<file path="src/rtl/boot_pkg.sv">
// ---------------------------------------------------------------------------
// boot_pkg : shared types and defaults for the UART boot controller
// Rev 1.0
// ---------------------------------------------------------------------------
`default_nettype none

package boot_pkg;

  typedef enum logic [2:0] {
    LEN_LO = 3'd0,
    LEN_HI = 3'd1,
    DATA   = 3'd2,
    CHK    = 3'd3,
    DONE   = 3'd4,
    ERROR  = 3'd5
  } boot_state_t;

  localparam int BOOT_ADDR_W      = 14;
  localparam int BOOT_TIMEOUT_CYC = 1000000;

endpackage

`default_nettype wire

</file>
<file path="src/rtl/uart_boot_ctrl_if.sv">
// ---------------------------------------------------------------------------
// uart_boot_ctrl_if : UART byte stream in, imem write port and CPU control out
// Rev 1.0
// ---------------------------------------------------------------------------
`default_nettype none

interface uart_boot_ctrl_if import boot_pkg::*; #(
  parameter int ADDR_W = BOOT_ADDR_W
);

  logic              rx_valid;
  logic [7:0]        rx_data;
  logic              skip_load;
  logic              reload;
  logic              imem_we;
  logic [ADDR_W-1:0] imem_addr;
  logic [31:0]       imem_wdata;
  logic              cpu_hold;
  logic              uart_over;
  logic              load_error;
  logic [ADDR_W:0]   words_loaded;

  modport master (
    output rx_valid, rx_data, skip_load, reload,
    input  imem_we, imem_addr, imem_wdata, cpu_hold, uart_over, load_error, words_loaded
  );

  modport slave (
    input  rx_valid, rx_data, skip_load, reload,
    output imem_we, imem_addr, imem_wdata, cpu_hold, uart_over, load_error, words_loaded
  );

endinterface

`default_nettype wire

</file>
<file path="src/rtl/boot_word_packer.sv">
// ---------------------------------------------------------------------------
// boot_word_packer : packs bytes LSB-first into 32-bit words, XOR checksum
// Rev 1.0
// ---------------------------------------------------------------------------
`default_nettype none

module boot_word_packer (
  input  wire logic        clk,
  input  wire logic        reset,
  input  wire logic        i_clr,
  input  wire logic        i_byte_en,
  input  wire logic [7:0]  i_byte,
  output logic      [1:0]  o_byte_idx,
  output logic      [7:0]  o_checksum,
  output logic      [31:0] o_word,
  output logic             o_word_ready
);

  logic [1:0]  r_byte_idx;
  logic [23:0] r_acc;
  logic [31:0] r_word;
  logic [7:0]  r_chk;
  logic        r_word_ready;

  // r_word is only loaded on a completed word so it holds while no write is pending
  always_ff @(posedge clk or negedge reset) begin
    if (!reset) begin
      r_byte_idx   <= 2'd0;
      r_acc        <= '0;
      r_word       <= '0;
      r_chk        <= '0;
      r_word_ready <= 1'b0;
    end else begin
      r_word_ready <= 1'b0;
      if (i_clr) begin
        r_byte_idx <= 2'd0;
        r_acc      <= '0;
        r_chk      <= '0;
      end else if (i_byte_en) begin
        r_chk      <= r_chk ^ i_byte;
        r_byte_idx <= r_byte_idx + 2'd1;
        case (r_byte_idx)
          2'd0: r_acc[7:0]   <= i_byte;
          2'd1: r_acc[15:8]  <= i_byte;
          2'd2: r_acc[23:16] <= i_byte;
          default: begin
            r_word       <= {i_byte, r_acc};
            r_word_ready <= 1'b1;
          end
        endcase
      end
    end
  end

  assign o_byte_idx   = r_byte_idx;
  assign o_checksum   = r_chk;
  assign o_word       = r_word;
  assign o_word_ready = r_word_ready;

endmodule

`default_nettype wire

</file>
<file path="src/rtl/uart_boot_ctrl.sv">
// ---------------------------------------------------------------------------
// uart_boot_ctrl : loads a UART program image into imem, then releases the CPU
// Rev 1.0
// ---------------------------------------------------------------------------
`default_nettype none

module uart_boot_ctrl import boot_pkg::*; #(
  parameter int ADDR_W      = BOOT_ADDR_W,
  parameter int TIMEOUT_CYC = BOOT_TIMEOUT_CYC
) (
  input wire logic        clk,
  input wire logic        reset,
  uart_boot_ctrl_if.slave bus
);

  localparam int                LEN_W     = ADDR_W + 1;
  localparam int                TO_W      = (TIMEOUT_CYC > 2) ? $clog2(TIMEOUT_CYC) : 1;
  localparam logic [TO_W-1:0]   TO_LAST   = TO_W'(TIMEOUT_CYC - 1);
  localparam logic [TO_W-1:0]   TO_ONE    = TO_W'(1);
  localparam logic [LEN_W-1:0]  LEN_ONE   = LEN_W'(1);
  localparam logic [31:0]       MAX_WORDS = 32'd1 << ADDR_W;

  boot_state_t       r_state;
  boot_state_t       w_next;
  logic [7:0]        r_len_lo;
  logic [LEN_W-1:0]  r_len;
  logic [LEN_W-1:0]  r_words;
  logic [ADDR_W-1:0] r_addr;
  logic [TO_W-1:0]   r_to;
  logic              r_cpu_hold;
  logic              r_uart_over;
  logic              r_load_error;

  logic [1:0]        w_byte_idx;
  logic [7:0]        w_chk;
  logic [31:0]       w_word;
  logic              w_word_ready;
  logic [15:0]       w_len16;
  logic [LEN_W-1:0]  w_words_inc;
  logic              w_byte_en;
  logic              w_word_done;
  logic              w_last_word;
  logic              w_timeout;
  logic              w_reload;
  logic              w_counting;

  assign w_len16     = {bus.rx_data, r_len_lo};
  assign w_words_inc = r_words + LEN_ONE;
  assign w_byte_en   = (r_state == DATA) && bus.rx_valid;
  assign w_word_done = w_byte_en && (w_byte_idx == 2'd3);
  assign w_last_word = w_word_done && (w_words_inc == r_len);
  assign w_timeout   = (r_to == TO_LAST) && !bus.rx_valid;
  assign w_reload    = bus.reload && ((r_state == DONE) || (r_state == ERROR));
  assign w_counting  = (r_state == LEN_HI) || (r_state == DATA) || (r_state == CHK);

  boot_word_packer u_packer (
    .clk          (clk),
    .reset        (reset),
    .i_clr        (w_reload),
    .i_byte_en    (w_byte_en),
    .i_byte       (bus.rx_data),
    .o_byte_idx   (w_byte_idx),
    .o_checksum   (w_chk),
    .o_word       (w_word),
    .o_word_ready (w_word_ready)
  );

  always_ff @(posedge clk or negedge reset) begin
    if (!reset) r_state <= LEN_LO;
    else        r_state <= w_next;
  end

  always_comb begin
    w_next = r_state;
    case (r_state)
      LEN_LO: begin
        if (bus.skip_load)     w_next = DONE;
        else if (bus.rx_valid) w_next = LEN_HI;
      end
      LEN_HI: begin
        if (bus.rx_valid) begin
          if (w_len16 == 16'd0)                w_next = CHK;
          else if (32'(w_len16) > MAX_WORDS)   w_next = ERROR;
          else                                 w_next = DATA;
        end else if (w_timeout) begin
          w_next = ERROR;
        end
      end
      DATA: begin
        if (w_last_word)    w_next = CHK;
        else if (w_timeout) w_next = ERROR;
      end
      CHK: begin
        if (bus.rx_valid)   w_next = (bus.rx_data == w_chk) ? DONE : ERROR;
        else if (w_timeout) w_next = ERROR;
      end
      DONE, ERROR: begin
        if (bus.reload) w_next = LEN_LO;
      end
      default: w_next = LEN_LO;
    endcase
  end

  // Status flags follow the next state so they line up with the state register
  always_ff @(posedge clk or negedge reset) begin
    if (!reset) begin
      r_len_lo     <= '0;
      r_len        <= '0;
      r_words      <= '0;
      r_addr       <= '0;
      r_to         <= '0;
      r_cpu_hold   <= 1'b1;
      r_uart_over  <= 1'b0;
      r_load_error <= 1'b0;
    end else begin
      r_cpu_hold   <= (w_next != DONE);
      r_uart_over  <= (w_next == DONE);
      r_load_error <= (w_next == ERROR);

      if ((r_state == LEN_LO) && bus.rx_valid) r_len_lo <= bus.rx_data;
      if ((r_state == LEN_HI) && bus.rx_valid) r_len    <= LEN_W'(w_len16);

      if (w_reload) begin
        r_words <= '0;
      end else if (w_word_done) begin
        r_words <= w_words_inc;
        r_addr  <= r_words[ADDR_W-1:0];
      end

      if ((w_next != r_state) || bus.rx_valid) r_to <= '0;
      else if (w_counting)                     r_to <= r_to + TO_ONE;
    end
  end

  assign bus.imem_we      = w_word_ready;
  assign bus.imem_addr    = r_addr;
  assign bus.imem_wdata   = w_word;
  assign bus.cpu_hold     = r_cpu_hold;
  assign bus.uart_over    = r_uart_over;
  assign bus.load_error   = r_load_error;
  assign bus.words_loaded = r_words;

endmodule

`default_nettype wire
</file>
<file path="src/flat_wrapper.sv">
// flat-port wrapper written by rule: the top's interface ports become plain ports
module uart_boot_ctrl_flat import boot_pkg::*;
#(
  parameter int ADDR_W      = BOOT_ADDR_W,
  parameter int TIMEOUT_CYC = BOOT_TIMEOUT_CYC
)
  (clk, reset, bus_rx_valid, bus_rx_data, bus_skip_load, bus_reload, bus_imem_we, bus_imem_addr, bus_imem_wdata, bus_cpu_hold, bus_uart_over, bus_load_error, bus_words_loaded);
  uart_boot_ctrl_if #(.ADDR_W(ADDR_W)) bus_i ();
  input wire logic clk;
  input wire logic reset;
  input wire logic [$bits(bus_i.rx_valid)-1:0] bus_rx_valid;
  input wire logic [$bits(bus_i.rx_data)-1:0] bus_rx_data;
  input wire logic [$bits(bus_i.skip_load)-1:0] bus_skip_load;
  input wire logic [$bits(bus_i.reload)-1:0] bus_reload;
  output wire logic [$bits(bus_i.imem_we)-1:0] bus_imem_we;
  output wire logic [$bits(bus_i.imem_addr)-1:0] bus_imem_addr;
  output wire logic [$bits(bus_i.imem_wdata)-1:0] bus_imem_wdata;
  output wire logic [$bits(bus_i.cpu_hold)-1:0] bus_cpu_hold;
  output wire logic [$bits(bus_i.uart_over)-1:0] bus_uart_over;
  output wire logic [$bits(bus_i.load_error)-1:0] bus_load_error;
  output wire logic [$bits(bus_i.words_loaded)-1:0] bus_words_loaded;
  assign bus_i.rx_valid = bus_rx_valid;
  assign bus_i.rx_data = bus_rx_data;
  assign bus_i.skip_load = bus_skip_load;
  assign bus_i.reload = bus_reload;
  assign bus_imem_we = bus_i.imem_we;
  assign bus_imem_addr = bus_i.imem_addr;
  assign bus_imem_wdata = bus_i.imem_wdata;
  assign bus_cpu_hold = bus_i.cpu_hold;
  assign bus_uart_over = bus_i.uart_over;
  assign bus_load_error = bus_i.load_error;
  assign bus_words_loaded = bus_i.words_loaded;
  uart_boot_ctrl #(.ADDR_W(ADDR_W), .TIMEOUT_CYC(TIMEOUT_CYC)) u_core (.clk(clk), .reset(reset), .bus(bus_i));
endmodule
</file>
<file path="config.mk">
export PLATFORM = ihp-sg13g2
export DESIGN_NAME = uart_boot_ctrl_flat
export DESIGN_NICKNAME = d
export VERILOG_FILES = /design/src/rtl/boot_pkg.sv /design/src/rtl/uart_boot_ctrl_if.sv /design/src/rtl/boot_word_packer.sv /design/src/rtl/uart_boot_ctrl.sv /design/src/flat_wrapper.sv
export SDC_FILE = /design/constraint.sdc
export NUM_CORES = 1
export LEC_CHECK = 0
export BUFFER_PORTS_ARGS = -buffer_cell sg13g2_buf_2
export CAP_MARGIN = 5
export CORE_MARGIN = 24
export CORE_UTILIZATION = 50
export CTS_BUF_LIST = sg13g2_buf_4 sg13g2_buf_8
export DETAILED_ROUTE_END_ITERATION = 7
export HOLD_SLACK_MARGIN = 0.05
export PLACE_DENSITY_LB_ADDON = 0.25
export SKIP_LAST_GASP = 1
export SLEW_MARGIN = 10
export SYNTH_ARGS = -nofsm -noshare
export SYNTH_HDL_FRONTEND = slang
export SYNTH_SLANG_ARGS = --single-unit
export TNS_END_PERCENT = 10
</file>
<file path="constraint.sdc">
create_clock -name clk -period 1.7 [get_ports clk]
set_clock_uncertainty 0.05 [all_clocks]
set_input_delay 0.34 -clock clk [delete_from_list [all_inputs] [get_ports clk]]
set_output_delay 0.34 -clock clk [all_outputs]
set_load 0.1 [all_outputs]
</file>
### After elaboration in Yosys (flattened, before gate mapping)

Cells that the tools add are included.

| word-level totals | value |
|---|---|
| register bits after elaboration | 145 |
| bits of input ports | 13 |
| logic and storage cells | 93 |
| output and inout bits | 65 |

| operators by class | value |
|---|---|
| bitwise operators | 3 |
| reductions and logical operators | 28 |
| $add $sub $neg | 3 |
| magnitude comparators | 1 |
| eq/ne operators | 15 |
| mux-type cells | 27 |

Operator list:

| operator | number |
|---|---|
| $mux 24 | 2 |
| $mux 20 | 2 |
| $mux 8 | 5 |
| $mux 15 | 2 |
| $mux 3 | 9 |
| $add 20x1->20 const B | 1 |
| $eq 20x20->1 const B | 1 |
| $gt 16x15->1 const B | 1 |
| $logic_not 16->1 | 1 |
| $add 15x1->15 const B | 1 |
| $eq 15x15->1 | 1 |
| $pmux 3 s5 | 1 |
| $eq 3x3->1 const B | 4 |
| $reduce_bool 2->1 | 6 |
| $eq 8x8->1 | 1 |
| $reduce_and 2->1 | 4 |
| $xor 8x8->8 | 1 |
| $logic_and 1x1->1 | 7 |
| $eq 3x2->1 const B | 2 |
| $eq 2x2->1 const B | 2 |
| $logic_or 1x1->1 | 4 |
| $mux 1 | 4 |
| $mux 2 | 2 |
| $eq 3x1->1 const B | 1 |
| other kinds (11) | 12 |

### Depth between registers and ports, before layout

Gate-level depths: netlist of the first run.

| depth | value |
|---|---|
| depth in word-level cells | 9 |
| mapped depth | 10 |
| depth with buffers taken out | 7 |

### By module

From an unflattened synthesis of the first run, not the netlist that was laid out.

| unflattened totals | value |
|---|---|
| cells, all modules | 632 |
| area, all modules | 12657.1 µm² |

Modules (own cells, without submodules):

| module | times used | cells each | area each (µm²) | seq. area each (µm²) |
|---|---|---|---|---|
| uart_boot_ctrl | 1 | 431 | 7576.8 | 3821.1 |
| boot_word_packer | 1 | 201 | 5080.3 | 3282.2 |

### Worst setup path before layout of the first run

OpenSTA, ideal clock, no wires.

| timing | value |
|---|---|
| path kind | reg2reg |
| from | register u_core.r_words[3], in the netlist u_core.bus.words_loaded[3] |
| to | register u_core.r_state[0] |
| cell stages (with the launch flop) | 9 |
| path slack | -43 ps |
| period minus slack after synthesis | 1743 ps |
| data arrival time | 1576 ps |
| buffers on the path | 2 |
| data required time | 1533 ps |
| library setup time | 117 ps |
| cells stage by stage | dfrbpq_1 buf_8 nand4_1 buf_1 nor3_1 xnor2_1 nor4_1 and4_1 a21o_1 |

| between the ends | value |
|---|---|
| cells in the longest elaborated chain, start to end | 5 |

Ends and longest elaborated chain:

| item | RTL line | source |
|---|---|---|
| from (decl) | uart_boot_ctrl.sv:27 | `logic [LEN_W-1:0] r_words;` |
| from (signal assigned) | uart_boot_ctrl.sv:126 | `r_words <= w_words_inc;` |
| $add 15x1->15 | uart_boot_ctrl.sv:48 | `assign w_words_inc = r_words + LEN_ONE;` |
| $eq 15x15->1 | uart_boot_ctrl.sv:51 | `assign w_last_word = w_word_done && (w_words_inc == r_len);` |
| $logic_and 1x1->1 | uart_boot_ctrl.sv:51 |  |
| $mux 3 | uart_boot_ctrl.sv:90 | `if (w_last_word) w_next = CHK;` |
| $pmux 3 s5 | uart_boot_ctrl.sv:75 | `case (r_state)` |
| via u_core.w_next[0] | uart_boot_ctrl.sv:24 | `boot_state_t w_next;` |
| to (signal assigned) | uart_boot_ctrl.sv:70 | `else r_state <= w_next;` |
| to (decl) | uart_boot_ctrl.sv:23 | `boot_state_t r_state;` |

The timed path passes the listed nets, and every way through them passes these cells.
A chain may end at the register's enable or synchronous reset.

### Worst setup path after layout of the first run

| timing | value |
|---|---|
| from | register u_core.r_state[1] |
| to | register u_core.u_packer.r_word[12], in the netlist u_core.u_packer.o_word[12] |

| between the ends | value |
|---|---|
| cells in the longest elaborated chain, start to end | 5 |
| elaborated cells between the ends (all ways) | 8 |
| those cells by class | eq/ne: 3; bitwise: 1; reduce/logical: 4 |

Ends and longest elaborated chain:

| item | RTL line | source |
|---|---|---|
| $eq 3x3->1 | uart_boot_ctrl.sv:53 | `assign w_reload = bus.reload && ((r_state == DONE) \|\| (r_state == ERROR));` |
| $logic_or 1x1->1 | uart_boot_ctrl.sv:53 |  |
| $logic_and 1x1->1 | uart_boot_ctrl.sv:53 |  |
| $not 1->1 (no line) | n/a |  |
| $reduce_and 3->1 (no line) (*) | n/a |  |
| to (signal assigned) | boot_word_packer.sv:47 | `r_word <= {i_byte, r_acc};` |
| to (decl) | boot_word_packer.sv:21 | `logic [31:0] r_word;` |

Every way passes the cells marked *; elsewhere a longest branch is shown, timed or not.

==> impl_metrics.py, run 1 <==
metrics = {
    "timing": {
        "setup_slack_ns": 0.175,
        "finalCriticalPeriod_ns": 1.53,
        "finalSetupViolations": 0,
        "worst_slew_pin_slew_ns": 0.325,
        "maxSlewHeadroom_pct": 87.0,
        "max_freq_mhz": 656,
        "whs_ns": 0.226,
        "drv_slew": 0,
        "finalCritPeriodShare_pct": 89.7,
        "drv_fanout": 1,
        "setup_tns_ns": 0,
        "rsz0062_at_grt": "no",
        "hold_viol_final": 0,
    },
    "logic_synthesis": {
        "seq_area_frac_synth_pct": 56.3,
        "ys_ff_latch": 145,
        "synth.distinct_cells": 34,
        "netlist.top_cell.by_area": "dfrbpq_1",
        "synth_fp_nets": 670,
        "synth.avg_cell_area_um2": 19.2,
        "synth_top_area_share_pct": 56.3,
        "syn_area_um2": 12600,
        "synth_ff_type": "dfrbpq_1",
        "ys.warnings.count": 1,
        "yosys-top-cells-area": "dfrbpq_1 56%, mux2_1 10%, o21ai_1 4.0%",
        "syn_inst": 657,
    },
    "final_layout": {
        "final_net_count": 821,
        "final_common_cell": "dfrbpq_1",
        "finalNonFillerCells": 821,
        "antenna_cells": 0,
        "regArea_um2": 7110,
        "multi_input_area_um2": 4840,
        "area_growth_pct": 15.5,
        "nFillCells": 1260,
        "drive_gt1_share_pct": 17.5,
        "final_util_pct": 59.2,
        "mostFrequentLayoutCells": "141 x dfrbpq_1, 80 x buf_2, 73 x buf_1",
        "post-route-cell-area_um2": 14600,
    },
    "place": {
        "port_buffers": 77,
        "detailedPlace.worstSlack_ns": 0.00249,
        "dpl_cell_area_um2": 13300,
        "place.gp.congestion": 0.482,
        "place_inst": 757,
        "hpwl_um": 17600,
    },
    "power_and_ir_drop": {
        "p_leak_nw": 722,
        "power_mw": 9.93,
        "vdd_drop_max_mv": 22.3,
        "p_per_area_nw_per_um2": 681,
    },
    "die": {
        "die_height_um": 207,
        "rows": 41,
        "coreArea_um2": 24600,
        "taps": 0,
        "initial_core_util_pct": 51.3,
        "die_area_um2": 42800,
        "boundaryPins": 78,
        "die_x_um": 207,
    },
    "setup_path": {
        "worstPathRequired_ns": 1.84,
        "r2r_slack_ns": 0.17,
        "cp.arrival_ns": 1.66,
        "cp-end-kind": "flip-flop",
        "path_max_fanout": 8,
        "slowest_delay_ns": 0.24,
        "path_cells": "and2_1 > nand4_1 > buf_1 > buf_1 > buf_1 > mux2_1",
        "worstReg2RegStart": "u_core.r_state[1]$_DFF_PN0_",
        "rr_endpoint": "u_core.u_packer.o_word[12]$_DFFE_PN0P_",
        "rr_worst_depth": 6,
        "crit_path_frequent_cell": "buf_1",
        "crit_type": "flip-flop to flip-flop",
        "cpMaxStageDelayCell": "dfrbpq_1",
        "worstSetupStartpointType": "flip-flop",
    },
    "detailed_routing": {
        "dr_total_vias": 5105,
        "routedWlPerCell_um": 28.4,
        "route.detailed.drc": 0,
        "vias_per_cell": 6.22,
        "wl_um": 23300,
        "dr.first_iter.drc_count": 255,
        "drt_pass1_iterations": 4,
        "postRouteAntennaNets": 0,
    },
    "grt": {
        "grt_use_total_pct": 7.55,
        "grt_pass1_vias": 5304,
        "grt_max_degree": 17,
        "grt_pass1_wl_um": 37300,
        "antenna_found_initial": 0,
        "grt-ovfl-total": 0,
    },
    "clock_tree": {
        "cts_buffers": 49,
        "clock-sinks": 145,
        "cts.reportedPaths.clkPinSlew_ns": 0.02,
        "clkLatencyLatePin_ns": 0.30,
        "cts_resized": 0,
        "cts_max_path_buffers": 3,
        "ctsHoldBuffers": 0,
        "cts-root-buf": "buf_8",
        "h-tree-depth": 5,
        "post-cts-setup-buffers": 0,
        "cts_tree": "done",
    },
    "status": {
        "status": "finished, violations left",
        "failed_checks": "fanout limit",
    },
    "worst_hold_path": {
        "hold_start": "bus_rx_data[2]",
        "hold-path-cell-count": 2,
        "holdCritPathClass": "primary input to flip-flop",
        "whs_endpoint": "u_core.u_packer.o_word[26]$_DFFE_PN0P_",
    },
    "run": {
        "cap_violations": 0,
    },
}
## cell usage after synthesis (4+ instances only)
library cell	count
and2_1	9
a21oi_1	34
nor3_1	14
mux2_1	72
xor2_1	21
nor2b_1	13
nor2_1	55
nand3_1	16
nand4_1	10
nand2b_1	18
buf_8	8
xnor2_1	21
inv_1	14
buf_1	25
o21ai_1	56
buf_2	20
a22oi_1	4
and4_1	7
dfrbpq_1	145
nand2_1	64
nor4_1	6
## area by class of cell
cell class / instances / area share [%]
Multi-Input combinational cell: 441 / 33.2
Timing Repair Buffer: 156 / 8.97
Clock inverter: 15 / 0.560
Inverter: 15 / 0.572
Sequential cell: 145 / 48.8
Clock buffer: 49 / 7.93
## worst max-delay path by stage
stage	startpoint	end	depth (start not counted)
after floorplan	u_core.bus.words_loaded[7]$_DFFE_PN0P_	u_core.r_state[0]$_DFF_PN0_	9
after global placement	bus_rx_valid	u_core.u_packer.o_word[9]$_DFFE_PN0P_	7
after detailed placement	bus_rx_valid	u_core.u_packer.o_word[12]$_DFFE_PN0P_	7
after CTS	u_core.r_state[2]$_DFF_PN0_	u_core.r_to[17]$_DFFE_PN0P_	7
after global routing	u_core.r_state[2]$_DFF_PN0_	u_core.r_to[17]$_DFFE_PN0P_	7
final	u_core.r_state[1]$_DFF_PN0_	u_core.u_packer.o_word[12]$_DFFE_PN0P_	6
## where the power goes
part | switching, mW | internal, mW
combinational | 0.669 | 0.536
sequential | 0.225 | 5.25
clock | 1.11 | 2.13
## kinds of logic after synthesis
group	synth area share [%]
AND/OR/NAND/NOR	15.8
flip-flops	56.3
AO/OA/AOI/OAI	7.34
XOR/XNOR	4.83
buffers and inverters	5.38
multiplexers	10.3
## per-layer routing
metal   part of all wire, %  global-route usage (%)  vias to the layer above  wire length [µm]
Metal1                    -                       -                     2662                 -
Metal4                  3.3                  0.0725                        4               769
Metal2                   54                    19.5                     2351             12600
Metal3                   42                    11.5                       88              9820
Metal5                 0.35                       0                        -                82
## registers in the layout, indices dropped and copies added (netlist names)
register / cells
u_core.r_len: 15
u_core.u_packer.o_byte_idx: 2
u_core.bus.load_error: 1
u_core.u_packer.o_word: 32
u_core.bus.cpu_hold: 1
u_core.u_packer.r_acc: 24
u_core.bus.imem_addr: 14
u_core.u_packer.o_word_ready: 1
u_core.bus.uart_over: 1
u_core.r_state: 3
u_core.u_packer.o_checksum: 8
u_core.bus.words_loaded: 15
u_core.r_len_lo: 8
u_core.r_to: 20
## worst max-delay path, delay by kind of cell (launching register included)
kind / cells / cell delay [ns]
buffers and inverters: 3 / 0.64
DFF: 1 / 0.24
muxes: 1 / 0.17
and+or+nand+nor: 2 / 0.31
No activity file was read; power rests on OpenSTA's default activity.
==> inputs of run 2 (changes only) <==
==> constraint.sdc (replaced) <==
create_clock -name clk -period 1.7 [get_ports clk]
set_clock_uncertainty 0.05 [all_clocks]
set_input_delay 0.34 -clock clk [delete_from_list [all_inputs] [get_ports clk]]
set_output_delay 0.34 -clock clk [all_outputs]
set_load 0.05 [all_outputs]
==> run 2 against run 1 <==
- the run still ends with fanout limit unresolved
- highest routed layer is now Metal4
- critical path depth is 1 higher
- sequential cell count stayed put
- critical endpoint is now u_core.r_state[0]$_DFF_PN0_
- critical path type unchanged
- setup slack better by 0.0086 ns
- non-clock buffer count is 5 higher
- first-iteration DRC count is 8.6% higher
- clock-buffer cell count stayed put
==> impl_metrics.py, run 2 (synthesis gave the netlist of run 1 again) <==
metrics = {
    "setup_path": {
        "r2r_slack_ns": 0.18,
        "cpMaxStageDelayCell": "and4_1",
        "rr_endpoint": "u_core.r_state[0]$_DFF_PN0_",
        "cp-end-kind": "flip-flop",
        "rr_worst_depth": 7,
        "crit_start": "u_core.bus.words_loaded[1]$_DFFE_PN0P_",
        "worstPathRequired_ns": 1.84,
        "cp.arrival_ns": 1.65,
        "crit_type": "flip-flop to flip-flop",
        "worstReg2RegStart": "u_core.bus.words_loaded[1]$_DFFE_PN0P_",
        "slowest_delay_ns": 0.27,
        "worstSetupStartpointType": "flip-flop",
        "cp-endpoint": "u_core.r_state[0]$_DFF_PN0_",
        "path_cells": "buf_2 > and4_1 > nand4_1 > or2_1 > o21ai_1 > a21o_1 > a21o_1",
        "crit_path_frequent_cell": "a21o_1",
        "path_max_fanout": 8,
    },
    "timing": {
        "max_freq_mhz": 659,
        "setup_slack_ns": 0.184,
        "finalSetupViolations": 0,
        "drv_slew": 0,
        "rsz0062_at_grt": "no",
        "hold_viol_final": 0,
        "drv_fanout": 1,
        "setup_tns_ns": 0,
        "maxSlewHeadroom_pct": 85.4,
        "finalCriticalPeriod_ns": 1.52,
        "finalCritPeriodShare_pct": 89.2,
        "worst_slew_pin_slew_ns": 0.367,
    },
    "place": {
        "hpwl_um": 17500,
        "detailedPlace.worstSlack_ns": 0.0217,
        "port_buffers": 77,
        "place.gp.congestion": 0.493,
    },
    "clock_tree": {
        "h-tree-depth": 5,
        "clock-sinks": 145,
        "cts-root-buf": "buf_8",
        "ctsHoldBuffers": 0,
        "cts_tree": "done",
        "post-cts-setup-buffers": 0,
        "cts_max_path_buffers": 3,
        "cts.reportedPaths.clkPinSlew_ns": 0.03,
        "cts_buffers": 49,
        "cts_resized": 0,
        "clkLatencyLatePin_ns": 0.30,
    },
    "die": {
        "rows": 41,
        "boundaryPins": 78,
        "taps": 0,
        "die_area_um2": 42800,
        "initial_core_util_pct": 51.3,
        "die_x_um": 207,
        "coreArea_um2": 24600,
        "die_height_um": 207,
    },
    "final_layout": {
        "final_net_count": 826,
        "regArea_um2": 7100,
        "mostFrequentLayoutCells": "145 x dfrbpq_1, 86 x buf_2, 74 x buf_1",
        "largest_reg_flops": 32,
        "nFillCells": 1263,
        "antenna_cells": 0,
        "area_growth_pct": 15.6,
        "drive_gt1_share_pct": 17.4,
        "final_common_cell": "dfrbpq_1",
        "multi_input_area_um2": 4840,
    },
    "detailed_routing": {
        "postRouteAntennaNets": 0,
        "dr_total_vias": 5218,
        "routed-wl-metal3_um": 9950,
        "wl_metal2_um": 12300,
        "dr.first_iter.drc_count": 277,
        "dr_wl_metal4_um": 941,
        "drt_pass1_iterations": 4,
        "routedWlPerCell_um": 28.1,
        "route.detailed.drc": 0,
        "wl_um": 23200,
        "vias_per_cell": 6.32,
    },
    "worst_hold_path": {
        "holdCritPathClass": "primary input to flip-flop",
        "hold-path-cell-count": 3,
    },
    "grt": {
        "grt_pass1_vias": 5418,
        "grt_max_degree": 17,
        "antenna_found_initial": 0,
        "grt-ovfl-total": 0,
        "grt_pass1_wl_um": 36600,
        "grt_use_total_pct": 7.38,
    },
    "run": {
        "cap_violations": 0,
    },
    "power_and_ir_drop": {
        "vdd_drop_max_mv": 7.07,
        "p_per_area_nw_per_um2": 676,
        "p_leak_nw": 720,
    },
    "status": {
        "failed_checks": "fanout limit",
        "status": "finished, violations left",
    },
}
[run 2: how the worst min path moves through the flow]
stage                                            to  slack, ns                            startpoint
4_1_cts        u_core.u_packer.r_acc[4]$_DFFE_PN0P_       0.20                        bus_rx_data[4]
2_1_floorplan  u_core.u_packer.r_acc[1]$_DFFE_PN0P_       0.21  u_core.u_packer.r_acc[1]$_DFFE_PN0P_
6_report       u_core.u_packer.r_acc[4]$_DFFE_PN0P_       0.23                        bus_rx_data[4]
5_1_grt        u_core.u_packer.r_acc[4]$_DFFE_PN0P_       0.20                        bus_rx_data[4]
3_5_place_dp    u_core.bus.imem_addr[6]$_DFFE_PN0P_       0.23   u_core.bus.imem_addr[6]$_DFFE_PN0P_
3_3_place_gp   u_core.bus.imem_addr[11]$_DFFE_PN0P_       0.22  u_core.bus.imem_addr[11]$_DFFE_PN0P_
[run 2: per-layer routing]
| metal | track usage (%) | share of wire, % | vias to the layer above |
|---|---|---|---|
| Metal5 | 0 | 0 | - |
| Metal4 | 0.425 | 4.1 | 0 |
| Metal3 | 11.2 | 43 | 127 |
| Metal2 | 18.8 | 53 | 2419 |
| Metal1 | - | - | 2672 |
[run 2: metrics by stage]
step,utilization [%],hold slack [ns],std cells,area (µm²),power [mW]
floorplan,-,0.212,657,12600,6.35
global placement,54.3,0.223,762,13400,6.62
detailed placement,54.3,0.229,762,13400,6.67
CTS,59.3,0.203,826,14600,9.90
global route,59.3,0.195,826,14600,10.2
finish,59.3,0.232,826,14600,9.86
[run 2: final cells by class]
| type | count | share of cell area [%] |
|---|---|---|
| clock buffer | 49 | 7.92 |
| clock inverter | 15 | 0.559 |
| inverter | 15 | 0.572 |
| multi-input combinational | 441 | 33.2 |
| sequential | 145 | 48.7 |
| timing repair buffer | 161 | 9.12 |
[run 2: where the power goes]
group / switching, mW / total (mW) / internal (mW)
Combinational: 0.614 / 1.16 / 0.543
Clock: 1.09 / 3.23 / 2.13
Sequential: 0.226 / 5.48 / 5.25
[run 2: critical path: cells and delay by family, from the launching register on]
family	cells	cell delay, ns
AO/OA/AOI/OAI	3	0.33
flip-flops	1	0.20
AND/OR/NAND/NOR	3	0.69
buffers and inverters	1	0.13
==> inputs of run 3 (changes only) <==
--- a/config.mk
+++ b/config.mk
@@ -7,7 +7,6 @@
 export LEC_CHECK = 0
 export BUFFER_PORTS_ARGS = -buffer_cell sg13g2_buf_2
 export CAP_MARGIN = 5
-export CORE_MARGIN = 24
 export CORE_UTILIZATION = 50
 export CTS_BUF_LIST = sg13g2_buf_4 sg13g2_buf_8
 export DETAILED_ROUTE_END_ITERATION = 7
==> run 3 against run 2 <==
- the flow still finishes with violations (fanout limit)
- utilization is 0.19 points higher
- clock power hardly changed
- combinational power hardly changed
- die area decreased by 12%
- maximum frequency fell by 0.14%
- routed wire length is 2.4% lower
- non-clock buffer count fell by 1
- sequential share of layout area barely moved
- critical path depth grew 1
- sequential power hardly changed
- cell count down 0.12%
- largest cell class unchanged
==> impl_metrics.py, run 3 (synthesis gave the netlist of run 1 again) <==
metrics = {
    "detailed_routing": {
        "dr_total_vias": 5008,
        "wl_metal2_um": 12900,
        "wl_um": 22700,
        "routedWlPerCell_um": 27.5,
        "route.detailed.drc": 0,
        "dr_wl_metal4_um": 346,
        "vias_per_cell": 6.07,
        "postRouteAntennaNets": 0,
        "drt_pass1_iterations": 4,
        "dr.first_iter.drc_count": 324,
        "routed-wl-metal3_um": 9410,
    },
    "die": {
        "boundaryPins": 78,
        "coreArea_um2": 24500,
        "die_area_um2": 37600,
        "die_height_um": 194,
        "rows": 41,
        "initial_core_util_pct": 51.4,
        "taps": 0,
        "die_x_um": 194,
    },
    "timing": {
        "setup_tns_ns": 0,
        "drv_fanout": 1,
        "drv_slew": 0,
        "maxSlewHeadroom_pct": 87.6,
        "finalCritPeriodShare_pct": 89.3,
        "hold_viol_final": 0,
        "worst_slew_pin_slew_ns": 0.312,
        "finalCriticalPeriod_ns": 1.52,
        "finalSetupViolations": 0,
        "whs_ns": 0.209,
        "rsz0062_at_grt": "no",
        "max_freq_mhz": 658,
    },
    "grt": {
        "grt_pass1_vias": 5400,
        "grt_use_total_pct": 8.31,
        "grt_max_degree": 17,
        "antenna_found_initial": 0,
        "grt-ovfl-total": 0,
        "grt_pass1_wl_um": 36000,
    },
    "setup_path": {
        "cp.arrival_ns": 1.65,
        "crit_type": "flip-flop to flip-flop",
        "cp-end-kind": "flip-flop",
        "worstPathRequired_ns": 1.84,
        "r2r_slack_ns": 0.18,
        "path_max_fanout": 8,
        "worstSetupStartpointType": "flip-flop",
    },
    "clock_tree": {
        "clkLatencyLatePin_ns": 0.30,
        "cts_tree": "done",
        "clock-sinks": 145,
        "cts-root-buf": "buf_8",
        "h-tree-depth": 5,
        "cts_max_path_buffers": 3,
        "post-cts-setup-buffers": 0,
        "cts.reportedPaths.clkPinSlew_ns": 0.03,
        "cts_buffers": 49,
        "ctsHoldBuffers": 0,
    },
    "place": {
        "hpwl_um": 17000,
        "port_buffers": 77,
        "place.gp.congestion": 0.481,
    },
    "final_layout": {
        "final_common_cell": "dfrbpq_1",
        "multi_input_area_um2": 4850,
        "nFillCells": 1250,
        "largest_reg_flops": 32,
        "final_net_count": 825,
        "area_growth_pct": 15.7,
        "antenna_cells": 0,
        "regArea_um2": 7100,
        "drive_gt1_share_pct": 17.2,
        "mostFrequentLayoutCells": "145 x dfrbpq_1, 83 x buf_2, 76 x buf_1",
    },
    "power_and_ir_drop": {
        "p_per_area_nw_per_um2": 675,
        "vdd_drop_max_mv": 15.6,
        "p_leak_nw": 718,
    },
    "worst_hold_path": {
        "holdCritPathClass": "primary input to flip-flop",
    },
    "status": {
        "failed_checks": "fanout limit",
        "status": "finished, violations left",
    },
    "run": {
        "cap_violations": 0,
    },
}
==> run 3: layout make-up <==
type	count	share of cell area (%)
multi-input combinational	441	33.2
sequential	145	48.6
clock buffer	49	7.91
clock inverter	15	0.559
inverter	15	0.572
timing repair buffer	160	9.10
==> run 3: timing repair <==
action | in CTS | in global routing
endpoints found under the hold margin | 0 | 0
gates resized for setup | 0 | 1
endpoints found under the setup margin | 0 | 8
==> run 3: path summary, 6_finish.rpt <==
kind / cells past startpoint / to / from
worst max-delay path: 8 / u_core.r_to[9]$_DFFE_PN0P_ / u_core.r_state[1]$_DFF_PN0_
worst min-delay path: 3 / u_core.u_packer.r_acc[7]$_DFFE_PN0P_ / bus_rx_data[7]
worst max register to register: 8 / u_core.r_to[9]$_DFFE_PN0P_ / u_core.r_state[1]$_DFF_PN0_
worst min register to register: 2 / u_core.u_packer.r_acc[0]$_DFFE_PN0P_ / u_core.u_packer.r_acc[0]$_DFFE_PN0P_
max in group asynchronous: 3 / u_core.u_packer.o_word[15]$_DFFE_PN0P_ / reset
min in group asynchronous: 1 / u_core.u_packer.r_acc[8]$_DFFE_PN0P_ / reset
==> run 3: metrics by stage <==
stage | worst slack, ns | cells | util (%) | area, µm² | power (mW)
final | 0.181 | 825 | 59.5 | 14600 | 9.86
after global routing | 0.0718 | 825 | 59.5 | 14600 | 10.2
after global placement | 0.101 | 761 | 54.4 | 13400 | 6.62
after floorplan | 0.137 | 657 | - | 12600 | 6.35
after CTS | 0.101 | 825 | 59.5 | 14600 | 9.89
after detailed placement | 0.0235 | 761 | 54.4 | 13400 | 6.67
==> run 3: power breakdown <==
group,internal (mW),switching (mW)
Clock,2.13,1.09
Combinational,0.553,0.615
Sequential,5.25,0.216
Total,7.94,1.92
==> run 3: layer usage <==
layer   up-vias  track usage [%]  share of wire, %
Metal1     2664                -                 -
Metal2     2271             21.4                57
Metal3       73             12.7                42
Metal4        0           0.0593               1.5
Metal5        -                0                 0
==> run 3: critical path, cell delays in order, from the launching register on <==
cell and delay [ns]:
dfrbpq_1 0.22, buf_1 0.17, o21ai_1 0.21, nor4_2 0.20
nor3_1 0.07, o21ai_1 0.14, buf_8 0.12, buf_1 0.14
nor2_1 0.07
